This design was run with modified .lib files in place of the original ASAP7 PDK's. Gate delays, capacitances and power were changed (see the excerpt below), so these are not the results of the original ASAP7. The PDK's .lef, .gds and wire RC files are unchanged.

File: config.mk
export PLATFORM = asap7
export DESIGN_NAME = input_debouncer
export DESIGN_NICKNAME = d
export VERILOG_FILES = /design/src/rtl/input_debouncer.sv
export SDC_FILE = /design/constraint.sdc
export NUM_CORES = 1
export LEC_CHECK = 0
export BUFFER_PORTS_ARGS = -buffer_cell BUFx4_ASAP7_75t_R
export CAP_MARGIN = 20
export CORE_AREA = 2 2 10.6 6.6
export CORNER = WC
export DETAILED_ROUTE_END_ITERATION = 12
export DIE_AREA = 0 0 12.6 8.6
export GPL_TIMING_DRIVEN = 1
export PLACE_DENSITY = 0.6
export RECOVER_POWER = 25
export SLEW_MARGIN = 30
export SYNTH_ARGS = -nofsm -noshare
export SYNTH_HDL_FRONTEND = slang
export SYNTH_SLANG_ARGS = --single-unit
export WC_NLDM_LIB_FILES = /design/modified/asap7sc7p5t_AO_RVT_SS_nldm_211120.lib /design/modified/asap7sc7p5t_INVBUF_RVT_SS_nldm_220122.lib /design/modified/asap7sc7p5t_OA_RVT_SS_nldm_211120.lib /design/modified/asap7sc7p5t_SIMPLE_RVT_SS_nldm_211120.lib /design/modified/asap7sc7p5t_SEQ_RVT_SS_nldm_220123.lib
File: constraint.sdc
# times in ps, capacitances in fF
create_clock -name clk -period 590 [get_ports clk]
set_clock_uncertainty 15 [all_clocks]
set_input_delay 29.5 -clock clk [delete_from_list [all_inputs] [get_ports clk]]
set_output_delay 29.5 -clock clk [all_outputs]
set_load 1 [all_outputs]
File: src/rtl/input_debouncer.sv
// rtl/input_debouncer.sv - synchronizer plus four-state debouncer with saturating glitch counter
//
// Ports:
//   clk          rising-edge clock
//   rst          synchronous, active-high reset
//   signal_in    raw asynchronous, possibly bouncing level
//   glitch_clr   synchronous clear of glitch_count (wins over a same-edge glitch)
//   signal_out   registered debounced level (1 in HIGH and WAIT_LOW)
//   busy         registered, 1 while a candidate transition is being qualified
//   glitch_count registered saturating count of aborted qualifications
module input_debouncer #(
    parameter int SYNC_STAGES     = 2,
    parameter int DEBOUNCE_CYCLES = 16,
    parameter int GLITCH_W        = 8
) (
    input  logic                clk,
    input  logic                rst,
    input  logic                signal_in,
    input  logic                glitch_clr,
    output logic                signal_out,
    output logic                busy,
    output logic [GLITCH_W-1:0] glitch_count
);

    // Counter holds values up to DEBOUNCE_CYCLES inclusive, so it never wraps.
    localparam int CW = (DEBOUNCE_CYCLES < 2) ? 1 : $clog2(DEBOUNCE_CYCLES + 1);
    localparam logic [CW-1:0] CNT_DONE = CW'(DEBOUNCE_CYCLES);

    typedef enum logic [1:0] {
        LOW       = 2'd0,
        WAIT_HIGH = 2'd1,
        HIGH      = 2'd2,
        WAIT_LOW  = 2'd3
    } state_t;

    logic [SYNC_STAGES-1:0] sync_q;
    logic                   s;
    state_t                 state, state_next;
    logic [CW-1:0]          cnt, cnt_next, cnt_inc;
    logic                   glitch_hit;

    // Synchronizer chain; only its last stage is visible to the FSM.
    always_ff @(posedge clk) begin
        if (rst) begin
            sync_q <= '0;
        end else begin
            sync_q <= {sync_q[SYNC_STAGES-2:0], signal_in};
        end
    end

    assign s = sync_q[SYNC_STAGES-1];

    always_comb begin
        state_next = state;
        cnt_next   = '0;
        cnt_inc    = cnt + CW'(1);
        glitch_hit = 1'b0;
        case (state)
            LOW: begin
                if (s) begin
                    if (DEBOUNCE_CYCLES == 1) begin
                        state_next = HIGH;
                    end else begin
                        state_next = WAIT_HIGH;
                        cnt_next   = CW'(1);
                    end
                end
            end
            WAIT_HIGH: begin
                if (s) begin
                    if (cnt_inc == CNT_DONE) begin
                        state_next = HIGH;
                    end else begin
                        cnt_next = cnt_inc;
                    end
                end else begin
                    state_next = LOW;
                    glitch_hit = 1'b1;
                end
            end
            HIGH: begin
                if (!s) begin
                    if (DEBOUNCE_CYCLES == 1) begin
                        state_next = LOW;
                    end else begin
                        state_next = WAIT_LOW;
                        cnt_next   = CW'(1);
                    end
                end
            end
            WAIT_LOW: begin
                if (!s) begin
                    if (cnt_inc == CNT_DONE) begin
                        state_next = LOW;
                    end else begin
                        cnt_next = cnt_inc;
                    end
                end else begin
                    state_next = HIGH;
                    glitch_hit = 1'b1;
                end
            end
            default: begin
                state_next = LOW;
            end
        endcase
    end

    // Outputs are registered from the next-state decode so they come straight from flops.
    always_ff @(posedge clk) begin
        if (rst) begin
            state      <= LOW;
            cnt        <= '0;
            signal_out <= 1'b0;
            busy       <= 1'b0;
        end else begin
            state      <= state_next;
            cnt        <= cnt_next;
            signal_out <= (state_next == HIGH) || (state_next == WAIT_LOW);
            busy       <= (state_next == WAIT_HIGH) || (state_next == WAIT_LOW);
        end
    end

    always_ff @(posedge clk) begin
        if (rst || glitch_clr) begin
            glitch_count <= '0;
        end else if (glitch_hit && (glitch_count != {GLITCH_W{1'b1}})) begin
            glitch_count <= glitch_count + GLITCH_W'(1);
        end
    end

endmodule
File: asap7_excerpts/config.mk
# Some lines of asap7/config.mk
# A value set with ?= is a default, which the design's own settings replace.
export DONT_USE_CELLS          = *x1p*_ASAP7* *xp*_ASAP7*
export DONT_USE_CELLS          += SDF* ICG*
export IO_PLACER_H             ?= M4
export IO_PLACER_V             ?= M5
export MIN_ROUTING_LAYER       ?= M2
export MIN_CLK_ROUTING_LAYER   ?= M4
export MAX_ROUTING_LAYER       ?= M7
File: asap7_excerpts/tech.lef
# Some lines of asap7/lef/asap7_tech_1x_201209.lef
LAYER M1
  TYPE ROUTING ;
  DIRECTION VERTICAL ;
  PITCH 0.036 ;
  WIDTH 0.018 ;
END M1
LAYER M2
  TYPE ROUTING ;
  DIRECTION HORIZONTAL ;
  WIDTH 0.018 ;
  PITCH 0.045 0.036 ;
END M2
LAYER M3
  TYPE ROUTING ;
  DIRECTION VERTICAL ;
  PITCH 0.036 ;
  WIDTH 0.018 ;
END M3
LAYER M4
  TYPE ROUTING ;
  DIRECTION HORIZONTAL ;
  PITCH 0.048 ;
  WIDTH 0.024 ;
END M4
LAYER M5
  TYPE ROUTING ;
  DIRECTION VERTICAL ;
  PITCH 0.048 ;
  WIDTH 0.024 ;
END M5
LAYER M6
  TYPE ROUTING ;
  DIRECTION HORIZONTAL ;
  PITCH 0.064 ;
  WIDTH 0.032 ;
END M6
LAYER M7
  TYPE ROUTING ;
  DIRECTION VERTICAL ;
  PITCH 0.064 ;
  WIDTH 0.032 ;
  TYPE ROUTING ;
  DIRECTION VERTICAL ;
END M7
# Some lines of asap7/lef/asap7sc7p5t_28_R_1x_220121a.lef
SITE asap7sc7p5t
  CLASS CORE ;
  SIZE 0.054 BY 0.270 ;
END asap7sc7p5t
File: asap7_excerpts/setRC.tcl
# Some lines of asap7/setRC.tcl
# Resistance in kohm and capacitance in fF, per um of wire. Final timing uses extracted values instead.
set_layer_rc -layer M2 -resistance 4.62311E-02 -capacitance 1.84542E-01
set_layer_rc -layer M3 -resistance 3.63251E-02 -capacitance 1.53955E-01
set_layer_rc -layer M4 -resistance 2.03083E-02 -capacitance 1.89434E-01
set_layer_rc -layer M5 -resistance 1.93005E-02 -capacitance 1.71593E-01
set_layer_rc -layer M6 -resistance 1.18619E-02 -capacitance 1.76146E-01
set_layer_rc -layer M7 -resistance 1.25311E-02 -capacitance 1.47030E-01
set_wire_rc -signal -resistance 3.23151E-02 -capacitance 1.73323E-01
set_wire_rc -clock -resistance 5.13971E-02 -capacitance 1.44549E-01
File: asap7_excerpts/modified/cells.lib
/* modified .lib: these are not the original PDK's values */
/* Excerpt of the modified library that the flow read. Cells: for some kinds of gate, the type with
   the most total area after synthesis (run 1). It also covers part of the worst setup path after
   layout (run 1). Delay tables are given for some arcs of that path, cut to the rows and columns
   near its slews and loads. The other tables are samples, cut to their first index points. Units
   and nominal conditions, the same in each file, are given once. Other cells, attributes and tables
   are omitted. */
/* /design/modified/asap7sc7p5t_AO_RVT_SS_nldm_211120.lib (modified) */
library (asap7sc7p5t_AO_RVT_SS_nldm_211120) {
  delay_model : table_lookup;
  capacitive_load_unit (1,ff);
  leakage_power_unit : "1pW";
  time_unit : "1ps";
  voltage_unit : "1V";
  nom_voltage : 0.63;
  lu_table_template (delay_template_7x7_x1) {
    variable_1 : input_net_transition;
    variable_2 : total_output_net_capacitance;
  }
  cell (AO31x2_ASAP7_75t_R) {
    area : 0.23328;
    leakage_power () {
      value : 2425.65;
    }
    pin (Y) {
      direction : output;
      function : "(A1 * A2 * A3) + (B)";
      timing () {
        related_pin : "A1";
        timing_sense : positive_unate;
        timing_type : combinational;
        cell_rise (delay_template_7x7_x1) {
          index_1 ("5, 10, 20");
          index_2 ("1.44, 2.88");
          values ( \
            "34.6289, 41.3423", \
            "36.1444, 42.8534", \
            "39.7179, 46.3926" \
          );
        }
      }
    }
    pin (A1) {
      direction : input;
      capacitance : 0.953111;
    }
    pin (A2) {
      direction : input;
      capacitance : 0.885556;
    }
    pin (A3) {
      direction : input;
      capacitance : 0.87688;
    }
    pin (B) {
      direction : input;
      capacitance : 0.799075;
    }
  }
}
/* /design/modified/asap7sc7p5t_INVBUF_RVT_SS_nldm_220122.lib (modified) */
library (asap7sc7p5t_INVBUF_RVT_SS_nldm_211120) {
  lu_table_template (delay_template_7x7_x1) {
    variable_1 : input_net_transition;
    variable_2 : total_output_net_capacitance;
  }
  power_lut_template (power_template_7x7_x1) {
    variable_1 : input_transition_time;
    variable_2 : total_output_net_capacitance;
  }
  cell (BUFx6f_ASAP7_75t_R) {
    area : 0.1458;
    leakage_power () {
      value : 4752.48;
    }
    pin (Y) {
      direction : output;
      function : "A";
      timing () {
        related_pin : "A";
        timing_sense : positive_unate;
        timing_type : combinational;
        cell_rise (delay_template_7x7_x1) {
          index_1 ("5, 10, 20");
          index_2 ("2.88, 5.76, 11.52");
          values ( \
            "26.2829, 31.1313, 39.7335", \
            "28.7173, 33.6483, 42.1787", \
            "33.3956, 38.2035, 46.7329" \
          );
        }
      }
    }
    pin (A) {
      direction : input;
      capacitance : 1.13043;
    }
  }
  cell (INVx1_ASAP7_75t_R) {
    area : 0.04374;
    leakage_power () {
      value : 396.008;
    }
    pin (Y) {
      direction : output;
      function : "!A";
      timing () {
        related_pin : "A";
        timing_sense : negative_unate;
        timing_type : combinational;
        cell_rise (delay_template_7x7_x1) {
          index_1 ("5, 10");
          index_2 ("0.72, 1.44");
          values ( \
            "14.4072, 21.2038", \
            "16.973, 23.8164" \
          );
        }
      }
      internal_power () {
        related_pin : "A";
        rise_power (power_template_7x7_x1) {
          index_1 ("5, 10");
          index_2 ("0.72, 1.44, 2.88");
          values ( \
            "0.0987548, 0.100279, 0.101363", \
            "0.0959317, 0.0981047, 0.0993822" \
          );
        }
      }
    }
    pin (A) {
      direction : input;
      capacitance : 0.630855;
    }
  }
}
/* /design/modified/asap7sc7p5t_OA_RVT_SS_nldm_211120.lib (modified) */
library (asap7sc7p5t_OA_RVT_SS_nldm_211120) {
  lu_table_template (delay_template_7x7_x1) {
    variable_1 : input_net_transition;
    variable_2 : total_output_net_capacitance;
  }
  cell (OA21x2_ASAP7_75t_R) {
    area : 0.10206;
    leakage_power () {
      value : 2021.5;
    }
    pin (Y) {
      direction : output;
      function : "(A1 * B) + (A2 * B)";
      timing () {
        related_pin : "A2";
        timing_sense : positive_unate;
        timing_type : combinational;
        cell_rise (delay_template_7x7_x1) {
          index_1 ("20, 40, 80");
          index_2 ("1.44, 2.88, 5.76");
          values ( \
            "53.7021, 62.6655, 78.426", \
            "63.5611, 72.4859, 88.1957", \
            "78.7964, 87.8809, 103.926" \
          );
        }
      }
    }
    pin (A1) {
      direction : input;
      capacitance : 0.579696;
    }
    pin (A2) {
      direction : input;
      capacitance : 0.613504;
    }
    pin (B) {
      direction : input;
      capacitance : 0.600717;
    }
  }
}
/* /design/modified/asap7sc7p5t_SIMPLE_RVT_SS_nldm_211120.lib (modified) */
library (asap7sc7p5t_SIMPLE_RVT_SS_nldm_211120) {
  lu_table_template (delay_template_7x7_x1) {
    variable_1 : input_net_transition;
    variable_2 : total_output_net_capacitance;
  }
  power_lut_template (power_template_7x7_x1) {
    variable_1 : input_transition_time;
    variable_2 : total_output_net_capacitance;
  }
  cell (AND3x1_ASAP7_75t_R) {
    area : 0.08748;
    leakage_power () {
      value : 919.758;
    }
    pin (Y) {
      direction : output;
      function : "(A * B * C)";
      timing () {
        related_pin : "A";
        timing_sense : positive_unate;
        timing_type : combinational;
        cell_rise (delay_template_7x7_x1) {
          index_1 ("5, 10, 20");
          index_2 ("0.72, 1.44, 2.88");
          values ( \
            "40.4537, 47.8129, 60.5799", \
            "41.9808, 49.2965, 62.1", \
            "45.481, 52.8183, 65.6128" \
          );
        }
      }
      internal_power () {
        related_pin : "C";
        rise_power (power_template_7x7_x1) {
          index_1 ("5, 10");
          index_2 ("0.72, 1.44");
          values ( \
            "0.124387, 0.12901", \
            "0.121419, 0.125938" \
          );
        }
      }
    }
    pin (A) {
      direction : input;
      capacitance : 0.504775;
    }
    pin (B) {
      direction : input;
      capacitance : 0.470242;
    }
    pin (C) {
      direction : input;
      capacitance : 0.469516;
    }
  }
  cell (NAND2x1_ASAP7_75t_R) {
    area : 0.08748;
    leakage_power () {
      value : 560.945;
    }
    pin (Y) {
      direction : output;
      function : "(!A) + (!B)";
      timing () {
        related_pin : "A";
        timing_sense : negative_unate;
        timing_type : combinational;
        cell_rise (delay_template_7x7_x1) {
          index_1 ("5, 10");
          index_2 ("0.72, 1.44");
          values ( \
            "16.3039, 21.4736", \
            "18.0948, 23.3089" \
          );
        }
      }
    }
    pin (A) {
      direction : input;
      capacitance : 0.832409;
    }
    pin (B) {
      direction : input;
      capacitance : 0.832;
    }
  }
  cell (NOR2x1_ASAP7_75t_R) {
    area : 0.08748;
    leakage_power () {
      value : 662.74;
    }
    pin (Y) {
      direction : output;
      function : "(!A * !B)";
      timing () {
        related_pin : "B";
        timing_sense : negative_unate;
        timing_type : combinational;
        cell_rise (delay_template_7x7_x1) {
          index_1 ("20, 40, 80");
          index_2 ("0.72, 1.44");
          values ( \
            "31.3762, 40.3695", \
            "38.9371, 51.0376", \
            "48.291, 64.2059" \
          );
        }
      }
    }
    pin (A) {
      direction : input;
      capacitance : 0.836782;
    }
    pin (B) {
      direction : input;
      capacitance : 0.850532;
    }
  }
  cell (OR3x1_ASAP7_75t_R) {
    area : 0.08748;
    leakage_power () {
      value : 913.322;
    }
    pin (Y) {
      direction : output;
      function : "(A) + (B) + (C)";
    }
    pin (A) {
      direction : input;
      capacitance : 0.52172;
    }
    pin (B) {
      direction : input;
      capacitance : 0.485358;
    }
    pin (C) {
      direction : input;
      capacitance : 0.485853;
    }
  }
  cell (OR4x1_ASAP7_75t_R) {
    area : 0.10206;
    pin (Y) {
      direction : output;
      function : "(A) + (B) + (C) + (D)";
      timing () {
        related_pin : "B";
        timing_sense : positive_unate;
        timing_type : combinational;
        cell_fall (delay_template_7x7_x1) {
          index_1 ("20, 40, 80");
          index_2 ("1.44, 2.88, 5.76");
          values ( \
            "101.364, 117.707, 144.789", \
            "107.825, 124.207, 151.325", \
            "120.716, 137.272, 164.425" \
          );
        }
      }
    }
    pin (A) {
      direction : input;
      capacitance : 0.526289;
    }
    pin (B) {
      direction : input;
      capacitance : 0.484386;
    }
    pin (C) {
      direction : input;
      capacitance : 0.48056;
    }
    pin (D) {
      direction : input;
      capacitance : 0.498699;
    }
  }
  cell (XNOR2x2_ASAP7_75t_R) {
    area : 0.16038;
    leakage_power () {
      value : 1475.98;
    }
    pin (Y) {
      direction : output;
      function : "(A * B) + (!A * !B)";
      timing () {
        related_pin : "A";
        timing_sense : positive_unate;
        timing_type : combinational;
        when : "B";
        cell_rise (delay_template_7x7_x1) {
          index_1 ("5, 10, 20");
          index_2 ("1.44, 2.88");
          values ( \
            "46.7276, 55.3511", \
            "48.6668, 57.2934", \
            "52.4888, 61.0997" \
          );
        }
      }
    }
    pin (A) {
      direction : input;
      capacitance : 0.938279;
    }
    pin (B) {
      direction : input;
      capacitance : 0.893143;
    }
  }
}
/* /design/modified/asap7sc7p5t_SEQ_RVT_SS_nldm_220123.lib (modified) */
library (asap7sc7p5t_SEQ_RVT_SS_nldm_220123) {
  lu_table_template (delay_template_7x7) {
    variable_1 : input_net_transition;
    variable_2 : total_output_net_capacitance;
  }
  power_lut_template (passive_power_template_7x1) {
    variable_1 : input_transition_time;
  }
  cell (DFFHQNx1_ASAP7_75t_R) {
    area : 0.2916;
    leakage_power () {
      value : 1322.26;
    }
    pin (QN) {
      direction : output;
      function : "IQN";
      timing () {
        related_pin : "CLK";
        timing_sense : non_unate;
        timing_type : rising_edge;
        cell_fall (delay_template_7x7) {
          index_1 ("40, 80, 160");
          index_2 ("1.44, 2.88");
          values ( \
            "113.673, 130.291", \
            "127.174, 143.784", \
            "146.075, 162.731" \
          );
        }
      }
    }
    pin (CLK) {
      direction : input;
      capacitance : 0.460037;
      internal_power () {
        when : "(!D * !QN)";
        fall_power (passive_power_template_7x1) {
          index_1 ("5, 10, 20");
          values ( \
            "0.889065, 0.884922, 0.876851" \
          );
        }
      }
    }
    pin (D) {
      direction : input;
      capacitance : 0.540468;
    }
    ff (IQN,IQNN) {
      clocked_on : "CLK";
      next_state : "!D";
    }
  }
}
The following results are with the modified .lib, not the original.
Yosys cells after proc, flatten, opt, wreduce, memory -nomap -nowiden
Cells that the tools add are included.
- register bits: 19
- output and inout port bits: 10
- word-level logic and storage cells: 37
- add/sub/neg operators: 2
- equal/unequal tests: 8
- mux-type cells: 16
- reductions and logical operators: 5
- operators with widths (cell ; count):
    5-bit one-hot mux with 4 select lines ; 1
    5-bit 2-to-1 mux ; 3
    2-bit 2-to-1 mux ; 6
    8-bit by 1-bit adder with 8-bit output (second input constant) ; 1
    2-bit == test (second input constant) ; 4
    8-bit != test (second input constant) ; 1
    2-bit one-hot mux with 4 select lines ; 1
    5-bit by 1-bit adder with 5-bit output (second input constant) ; 1
    5-bit == test (second input constant) ; 1
    2-bit by 1-bit == test with 1-bit output (second input constant) ; 2
    1-bit 2-to-1 mux ; 4
    1-bit logical OR ; 3
    2-bit logical NOT ; 1
    1-bit one-hot mux with 2 select lines ; 1
    1-bit logical AND ; 1

Logic depth before layout (Yosys ltp)
Gate-level depths: netlist (run 1).
- word-level depth: 7
- depth in mapped cells: 5
- depth with buffers taken out: 4

Least setup slack after synthesis (run 1)
Ideal clock, no wire load.
- path kind: reg2reg
- start: register glitch_count[2]
- end: register glitch_count[7]
- setup time: 38.0 ps
- arrival: 499.4 ps
- required time: 537.0 ps
- setup slack: 37.5 ps
- stages on the path, launching flop included: 5
- period minus slack after synthesis: 552.5 ps
- path through: DFFHQNx1 -> OR4x1 -> OR5x1 -> NOR2x1 -> OA21x2
- longest elaborated chain between the ends: 2
- elaborated cells between the ends (all ways): 3
- classes of those cells: add/sub: 1; eq/ne: 1; reduce/logical: 1
- ends and longest elaborated chain (element ; line ; text):
    start, declared ; 22 ; output logic [GLITCH_W-1:0] glitch_count
    start signal, assigned ; 128 ; glitch_count <= glitch_count + GLITCH_W'(1);
    branches (longest 2 deep; another with 8-bit by 1-bit adder with 8-bit output) ; - ;
Parallel ways; which one is timed is not known.
A chain may end at the register's enable or synchronous reset.

Worst setup path in the final report (run 1)
- start: register glitch_count[1]
- end: register glitch_count[7]
The elaborated chain is that of the path after synthesis.

Use of the excerpt's cells after synthesis (run 1)
- instances and area (library cell ; count ; area of all instances (um^2)):
    DFFHQNx1 ; 17 ; 4.957
    AND3x1 ; 7 ; 0.612
    INVx1 ; 13 ; 0.569
    NOR2x1 ; 5 ; 0.437
    OA21x2 ; 4 ; 0.408
    NAND2x1 ; 4 ; 0.350
    OR3x1 ; 4 ; 0.350
    XNOR2x2 ; 2 ; 0.321
    OR4x1 ; 3 ; 0.306
    AO31x2 ; 1 ; 0.233
    BUFx6f ; 1 ; 0.146
    types not in the excerpt (10) ; 19 ; 2.114
    all cells ; 80 ; 10.804

Slew, load and delay along the final worst setup path (run 1)
Extracted parasitics: loads include the wires, and delays are computed at the effective capacitance, not at the whole load.
- path kind: reg2reg
- launch clock arrival: 84.5 ps
- arc by arc (library cell ; arc ; edge in and out ; wire delay to the input (ps) ; input transition (ps) ; fanout ; load capacitance (fF) ; cell delay (ps)):
    DFFHQNx1 ; CLK->QN ; rise->fall ; 0.0 ; 57.3 ; 3 ; 2.20 ; 128.2
    OR4x1 ; B->Y ; fall->fall ; 0.1 ; 61.9 ; 4 ; 2.53 ; 127.3
    OR5x1 ; D->Y ; fall->fall ; 0.1 ; 68.1 ; 3 ; 2.68 ; 156.2
    NOR2x1 ; B->Y ; fall->rise ; 0.4 ; 77.6 ; 1 ; 0.68 ; 46.9
    OA21x2 ; A2->Y ; rise->rise ; 0.1 ; 61.5 ; 1 ; 0.66 ; 66.9
- arrival: 610.7 ps
- required time: 633.9 ps
- setup slack: 23.2 ps

The following results are with the modified .lib, not the original.
==> results of run 1 <==
## critical path: cells and delay by family, from the launching register on
kind | cells | cell delay, ps
compound gates | 1 | 67
flops | 1 | 128
simple gates | 3 | 330
## worst paths after layout
check | start | end | depth (start not counted)
max reg2reg | glitch_count[1]$_SDFFE_PP0P_ | glitch_count[7]$_SDFFE_PP0P_ | 4
min reg2reg | sync_q[0]$_SDFF_PP0_ | sync_q[1]$_SDFF_PP0_ | 1
max | glitch_count[1]$_SDFFE_PP0P_ | glitch_count[7]$_SDFFE_PP0P_ | 4
min | signal_in | sync_q[0]$_SDFF_PP0_ | 3
## cells in the mapped netlist
cell type and instances:
DFFHQNx1 17, INVx1 13, AND3x1 7, AND2x2 6, NOR2x1 5, NAND2x1 4
OA21x2 4, OR3x1 4, OA211x2 3, OR4x1 3, AOI21x1 2, XNOR2x2 2
XOR2x2 2, AND3x2 1, AO21x1 1, AO31x2 1, AOI22x1 1, BUFx6f 1
OAI21x1 1, OR2x4 1, OR5x1 1
## final cells by class
cell class              count  area share
well taps                  32      0.0677
flip-flops and latches     17       0.359
inverters                  13      0.0412
clock buffers               4      0.0211
multi-input cells          49       0.372
repair buffers             21       0.138
## cells in the final DEF (no fill, tap or decap), drive strengths merged
cell and instances:
AND2 6, AOI22 1, OR2 1, DFFHQN 17
NAND2 4, AO21 1, OAI21 1, AO31 1
INV 13, OR3 4, OR5 1, BUF 25
OA211 3, OA21 4, OR4 3, NOR2 5
XOR2 2, AND3 8, AOI21 2, XNOR2 2
## logic make-up after synthesis
family                    after synthesis
AOI/OAI and AO/OA                      13
buffers and inverters                  14
xor gates and xnor gates                4
DFF                                    17
and+or+nand+nor                        32
## per-stage QoR
step                      hold slack (ps)  instances
after detailed placement             65.7        129
final                                7.22        136
after CTS                            4.03        136
after global placement               64.3        129
after floorplan                      11.8         80
after global routing                 2.14        136
## power by group through the flow
stage	Clock (mW)	Combinational, mW	Sequential (mW)
after floorplan	0	0.00150	0.0555
after global placement	0	0.00228	0.0555
after detailed placement	0	0.00230	0.0555
after CTS	0.0150	0.00260	0.0532
after global routing	0.0157	0.00271	0.0533
final	0.0146	0.00259	0.0532
## state kept, by name, indices dropped and copies added, names as in the netlist
| name | count |
|---|---|
| glitch_count | 8 |
| cnt | 5 |
| sync_q | 2 |
| signal_out | 1 |
| state | 1 |
## layer usage
layer,vias up,GRT usage,share of wire
M1,312,-,-
M2,384,0.0524,0.49
M3,27,0.0405,0.42
M4,10,0.0177,0.079
M5,0,0.00112,0.011
M6,0,0,0
M7,-,0,0
## repair_timing
item                                    4_1_cts  5_1_grt
hold endpoints to repair                      2        0
hold buffers                                  3        0
endpoints found under the setup margin        0        0
==> metrics, run 1 <==
Die W=12.6 microns; flop-to-flop setup slack=23 ps; setup TNS=0 ps; synth unique cells=21; CP endpoint kind=flop; Rel. slew slack=0.469; Compound-Gate Fraction of Synth Area=0.146; Worst Max-Slew Pin Slew=170 ps; wire per inst=1.39 microns; DR iter-0 viols=12; H-tree Lvls=1; Final period util=0.961; M4 wire length=15 microns; number of max-cap violations=0; wire length on M2=92 microns; Worst Path Class, Setup=reg2reg; cell taking the most area after synthesis=DFFHQNx1; DRC Markers=0; biggest cell delay along the critical path=156 ps; setup repair bufs after CTS=0; RSZ-0062 raised after global routing=no; synthesized area=10.8 sq um; router iterations before antenna repair=2; crit path max-delay cell type=OR5x1; CTS tree=done; area delta synth->final=27.7%; Lkg Pwr=130 nW; clk slew on worst S/H paths=57 ps; Seq cells post-synth=17; Avg Inst Size Synth=0.135 sq um; Worst-Skew Late Latency=85 ps; remaining antenna violation count=0; adder-cell share of the synthesized area=0; status=finished clean; endpoints failing hold=0; Psw=9.13 uW; proportion of layout cells with a drive suffix above 1=0.433; fmax=1760 MHz; fillers=179; die area=108 sq um; Total GRT Usage=0.0229; Hold WC Path Type=in2reg; register area=4.96 sq um; CP Launch Type=flop; DRT Wirelength=189 microns; Worst Path Arrival=611 ps; post-cts resize count=0; XOR/XNOR Fraction of Synth Area=0.0594; largest family of logic cells by synthesized area=simple AND/OR/NAND/NOR gates; CP cell instances=OR4x1 -> OR5x1 -> NOR2x1 -> OA21x2; Syn Inst Count=80; Initial Util=0.293; Final HPWL DP=156 microns; WL M3=79 microns; Clock power frac=0.207; minimum clock period=567 ps; Sw Share=0.130; Synth area leaders=DFFHQNx1 46%, AND3x1 5.7%, INVx1 5.3%; Remaining Overflow, GRT=0; Setup-failing EPs final=0; total chip power=70.4 uW; Root Driver=BUFx2; Post-Route Utilization=0.374; Final Max Slew Viols=0; Max Buffers Root-to-Sink=2; post-DR vias/cell=5.39; Flop pwr share=0.756; PortBufs=13; vias in the first global route=699; nets=109; die height=8.60 microns; cell area power density=5100 mW/mm^2; Row Count=16; cts bufs inserted=3; I/O pin cnt=14; fin area=13.8 sq um; multi-input logic area=5.13 sq um; combinational share of power=0.037; placed cell area=13.3 sq um; # clock sinks=17; post-place setup slack=35.7 ps; largest net degree at the start of global routing=10; Final GP Congestion=0.499; P_int=61.1 uW; core footprint=36.9 sq um; simple-gate portion of the synthesized area=0.270; first-pass GRT wire length=326 microns; Synth Warn #=1; top-area cell type share of the netlist area=0.459; Worst Path Required=634 ps; sequential share of the synthesized area=0.459; Max IR drop VDD=1080 uV; critical-path maximum fanout=4; Diodes inserted=0; routed vias=733; Final WS setup=23.2 ps; syn nets=84
No activity file was read; power rests on OpenSTA's default activity.
==> inputs of run 2 (changes only) <==
--- a/config.mk
+++ b/config.mk
@@ -14,6 +14,7 @@
 export GPL_TIMING_DRIVEN = 1
 export PLACE_DENSITY = 0.6
 export RECOVER_POWER = 25
+export SETUP_SLACK_MARGIN = 50.0
 export SLEW_MARGIN = 30
 export SYNTH_ARGS = -nofsm -noshare
 export SYNTH_HDL_FRONTEND = slang
The following results are with the modified .lib, not the original.
==> run 2 against run 1 <==
Maximum frequency rose by 7.9%. Wire length fell by 0.53%. Via count rose by 5.0%. Critical endpoint unchanged. Count of clock-buffer cells in the layout fell by 1. Sequential power barely moved. Die area did not move. Combinational power rose by 12%. Utilization rose by 1.1 points. Setup slack improved by 41 ps. Sequential cell count did not move. Clock power fell by 3%. Critical path type unchanged.
==> metrics, run 2 (same netlist as run 1, synthesis figures left out) <==
die height=8.60 microns (unchanged); router iterations before antenna repair=2 (unchanged); Worst Path Arrival=574 ps (-37 ps); Sw Share=0.141 (+0.0110); remaining antenna violation count=0 (unchanged); Clock power frac=0.201 (-0.006); cell area power density=4950 mW/mm^2 (-3.0%); post-DR vias/cell=5.46 (+1.3%); PortBufs=13 (unchanged); Remaining Overflow, GRT=0 (unchanged); die area=108 sq um (unchanged); clk slew on worst S/H paths=59 ps (+2 ps); CP cell instances=XOR2x2 -> OR5x1 -> NOR2x1 -> OA21x2; Worst-Skew Late Latency=88 ps (+3 ps); nets=114 (+4.6%); worst-case hold path end point=sync_q[1]$_SDFF_PP0_; critical-path maximum fanout=4 (unchanged); Final period util=0.890 (-0.0701); Hold Crit Depth=4 (+1); flop-to-flop setup slack=65 ps (+41 ps); Post-Route Utilization=0.385 (+0.0107); DR iter-0 viols=8 (-4); Worst Path Required=639 ps (+5 ps); largest net degree at the start of global routing=11 (+1); Total GRT Usage=0.0226 (-0.000321); r2r startpoint=signal_out$_SDFF_PP0_; most frequent cells in the layout=17 x DFFHQNx1, 15 x BUFx2, 13 x INVx1, 13 x BUFx4, 7 x AND3x1; Row Count=16 (unchanged); H-tree Lvls=1 (unchanged); # clock sinks=17 (unchanged); HP Start=rst; Die W=12.6 microns (unchanged); R2R Path End=glitch_count[7]$_SDFFE_PP0P_; RSZ-0062 raised after global routing=yes; Max Buffers Root-to-Sink=2 (unchanged); number of max-cap violations=0 (unchanged); wire per inst=1.33 microns (-4.1%); setup TNS=0 ps (unchanged); Root Driver=BUFx2; P_int=60.2 uW (-1.6%); CP endpoint kind=flop; Hold WC Path Type=in2reg; Final GP Congestion=0.521 (+4.3%); area delta synth->final=31.3%; Setup-failing EPs final=0 (unchanged); register area=4.96 sq um (unchanged); WL M3=81 microns (+2.5%); worst reg-to-reg path cell count=4 (unchanged); Rel. slew slack=0.501 (+0.0315); Biggest register=glitch_count; Final Max Slew Viols=0 (unchanged); Worst Path Class, Setup=reg2reg; Lkg Pwr=135 nW (+4.5%); first-pass GRT wire length=321 microns (-1.5%); endpoints failing hold=0 (unchanged); multi-input logic area=5.25 sq um (+2.3%); DRC Markers=0 (unchanged); cts bufs inserted=3 (unchanged); max reg flops=8 (unchanged); biggest cell delay along the critical path=141 ps (-15 ps); largest registers=glitch_count: 8 flops, cnt: 5 flops, sync_q: 2 flops; Psw=9.88 uW (+8.2%); minimum clock period=525 ps (-41.4 ps); Worst Max-Slew Pin Slew=160 ps (-10.1 ps); Final HPWL DP=151 microns (-3.3%); Diodes inserted=0 (unchanged); proportion of layout cells with a drive suffix above 1=0.459 (+0.0260); CP Launch Type=flop; M4 wire length=21 microns (+40%); DRT Wirelength=188 microns (-0.53%); CTS tree=done; fillers=186 (+3.9%); Max IR drop VDD=1020 uV (-5.5%); I/O pin cnt=14 (unchanged); fmax=1900 MHz (+7.9%); combinational share of power=0.041 (+0.004); status=finished clean; core footprint=36.9 sq um (unchanged); Initial Util=0.293 (unchanged); crit path max-delay cell type=OR5x1; commonest non-fill, non-tap cell in the layout=DFFHQNx1; Flop pwr share=0.758 (+0.002); vias in the first global route=690 (-1.3%); wire length on M2=83 microns (-9.8%); routed vias=770 (+5.0%)
run 2: changes by cell type in the layout (fill, tap and decap cells not counted), sizes merged:
cell,change
INV,+1
BUF,+3
OA211,+1
run 2: timing repair:
action                     in CTS  in global routing
setup buffers                   2                  0
hold endpoints to repair        2                  1
setup endpoints to repair       4                  1
pin swaps                       3                  1
gates cloned                    1                  0
resized for setup               0                  0
hold buffers                    3                  1
run 2: worst max path at each step:
stage	slack (ps)	end	from
6_report	65	glitch_count[7]$_SDFFE_PP0P_	signal_out$_SDFF_PP0_
5_1_grt	45	glitch_count[7]$_SDFFE_PP0P_	glitch_count[3]$_SDFFE_PP0P_
4_1_cts	56	glitch_count[7]$_SDFFE_PP0P_	signal_out$_SDFF_PP0_
3_5_place_dp	35	glitch_count[7]$_SDFFE_PP0P_	glitch_count[1]$_SDFFE_PP0P_
3_3_place_gp	41	glitch_count[7]$_SDFFE_PP0P_	glitch_count[1]$_SDFFE_PP0P_
2_1_floorplan	39	glitch_count[7]$_SDFFE_PP0P_	glitch_count[2]$_SDFFE_PP0P_
run 2: through the flow:
stage / hold slack (ps) / instances / power (mW) / setup WS [ps] / instance area (sq um)
floorplan: 11.8 / 80 / 0.0570 / 38.7 / 10.8
global placement: 64.3 / 130 / 0.0578 / 40.6 / 13.4
detailed placement: 65.3 / 130 / 0.0578 / 35.3 / 13.4
CTS: 2.43 / 140 / 0.0705 / 56.2 / 14.1
global route: 13.5 / 141 / 0.0715 / 45.0 / 14.2
finish: 17.0 / 141 / 0.0702 / 64.6 / 14.2
run 2: critical path, delay by kind of cell, from the launching register on:
| kind | cells | cell delay, ps |
|---|---|---|
| xor gates and xnor gates | 1 | 94 |
| DFF | 1 | 141 |
| AOI/OAI and AO/OA | 1 | 66 |
| and+or+nand+nor | 2 | 187 |
run 2: power by group through the flow:
stage               clock network (mW)  logic, mW  registers, mW
floorplan                            0    0.00150         0.0555
global placement                     0    0.00239         0.0554
detailed placement                   0    0.00240         0.0554
CTS                             0.0145    0.00280         0.0532
global route                    0.0152    0.00301         0.0532
finish                          0.0141    0.00289         0.0532
run 2: layer usage:
metal | part of all wire | track usage | up-vias
M3 | 0.43 | 0.0399 | 46
M7 | 0 | 0 | -
M5 | 0.0053 | 0.00112 | 0
M1 | - | - | 325
M6 | 0 | 0 | 0
M4 | 0.11 | 0.0170 | 11
M2 | 0.44 | 0.0520 | 388
run 2: layout make-up:
class                   count  share of cell area
multi-input cells          50               0.370
well taps                  32              0.0658
clock inverters             1             0.00411
clock buffers               3              0.0154
inverters                  13              0.0401
repair buffers             25               0.155
flip-flops and latches     17               0.349
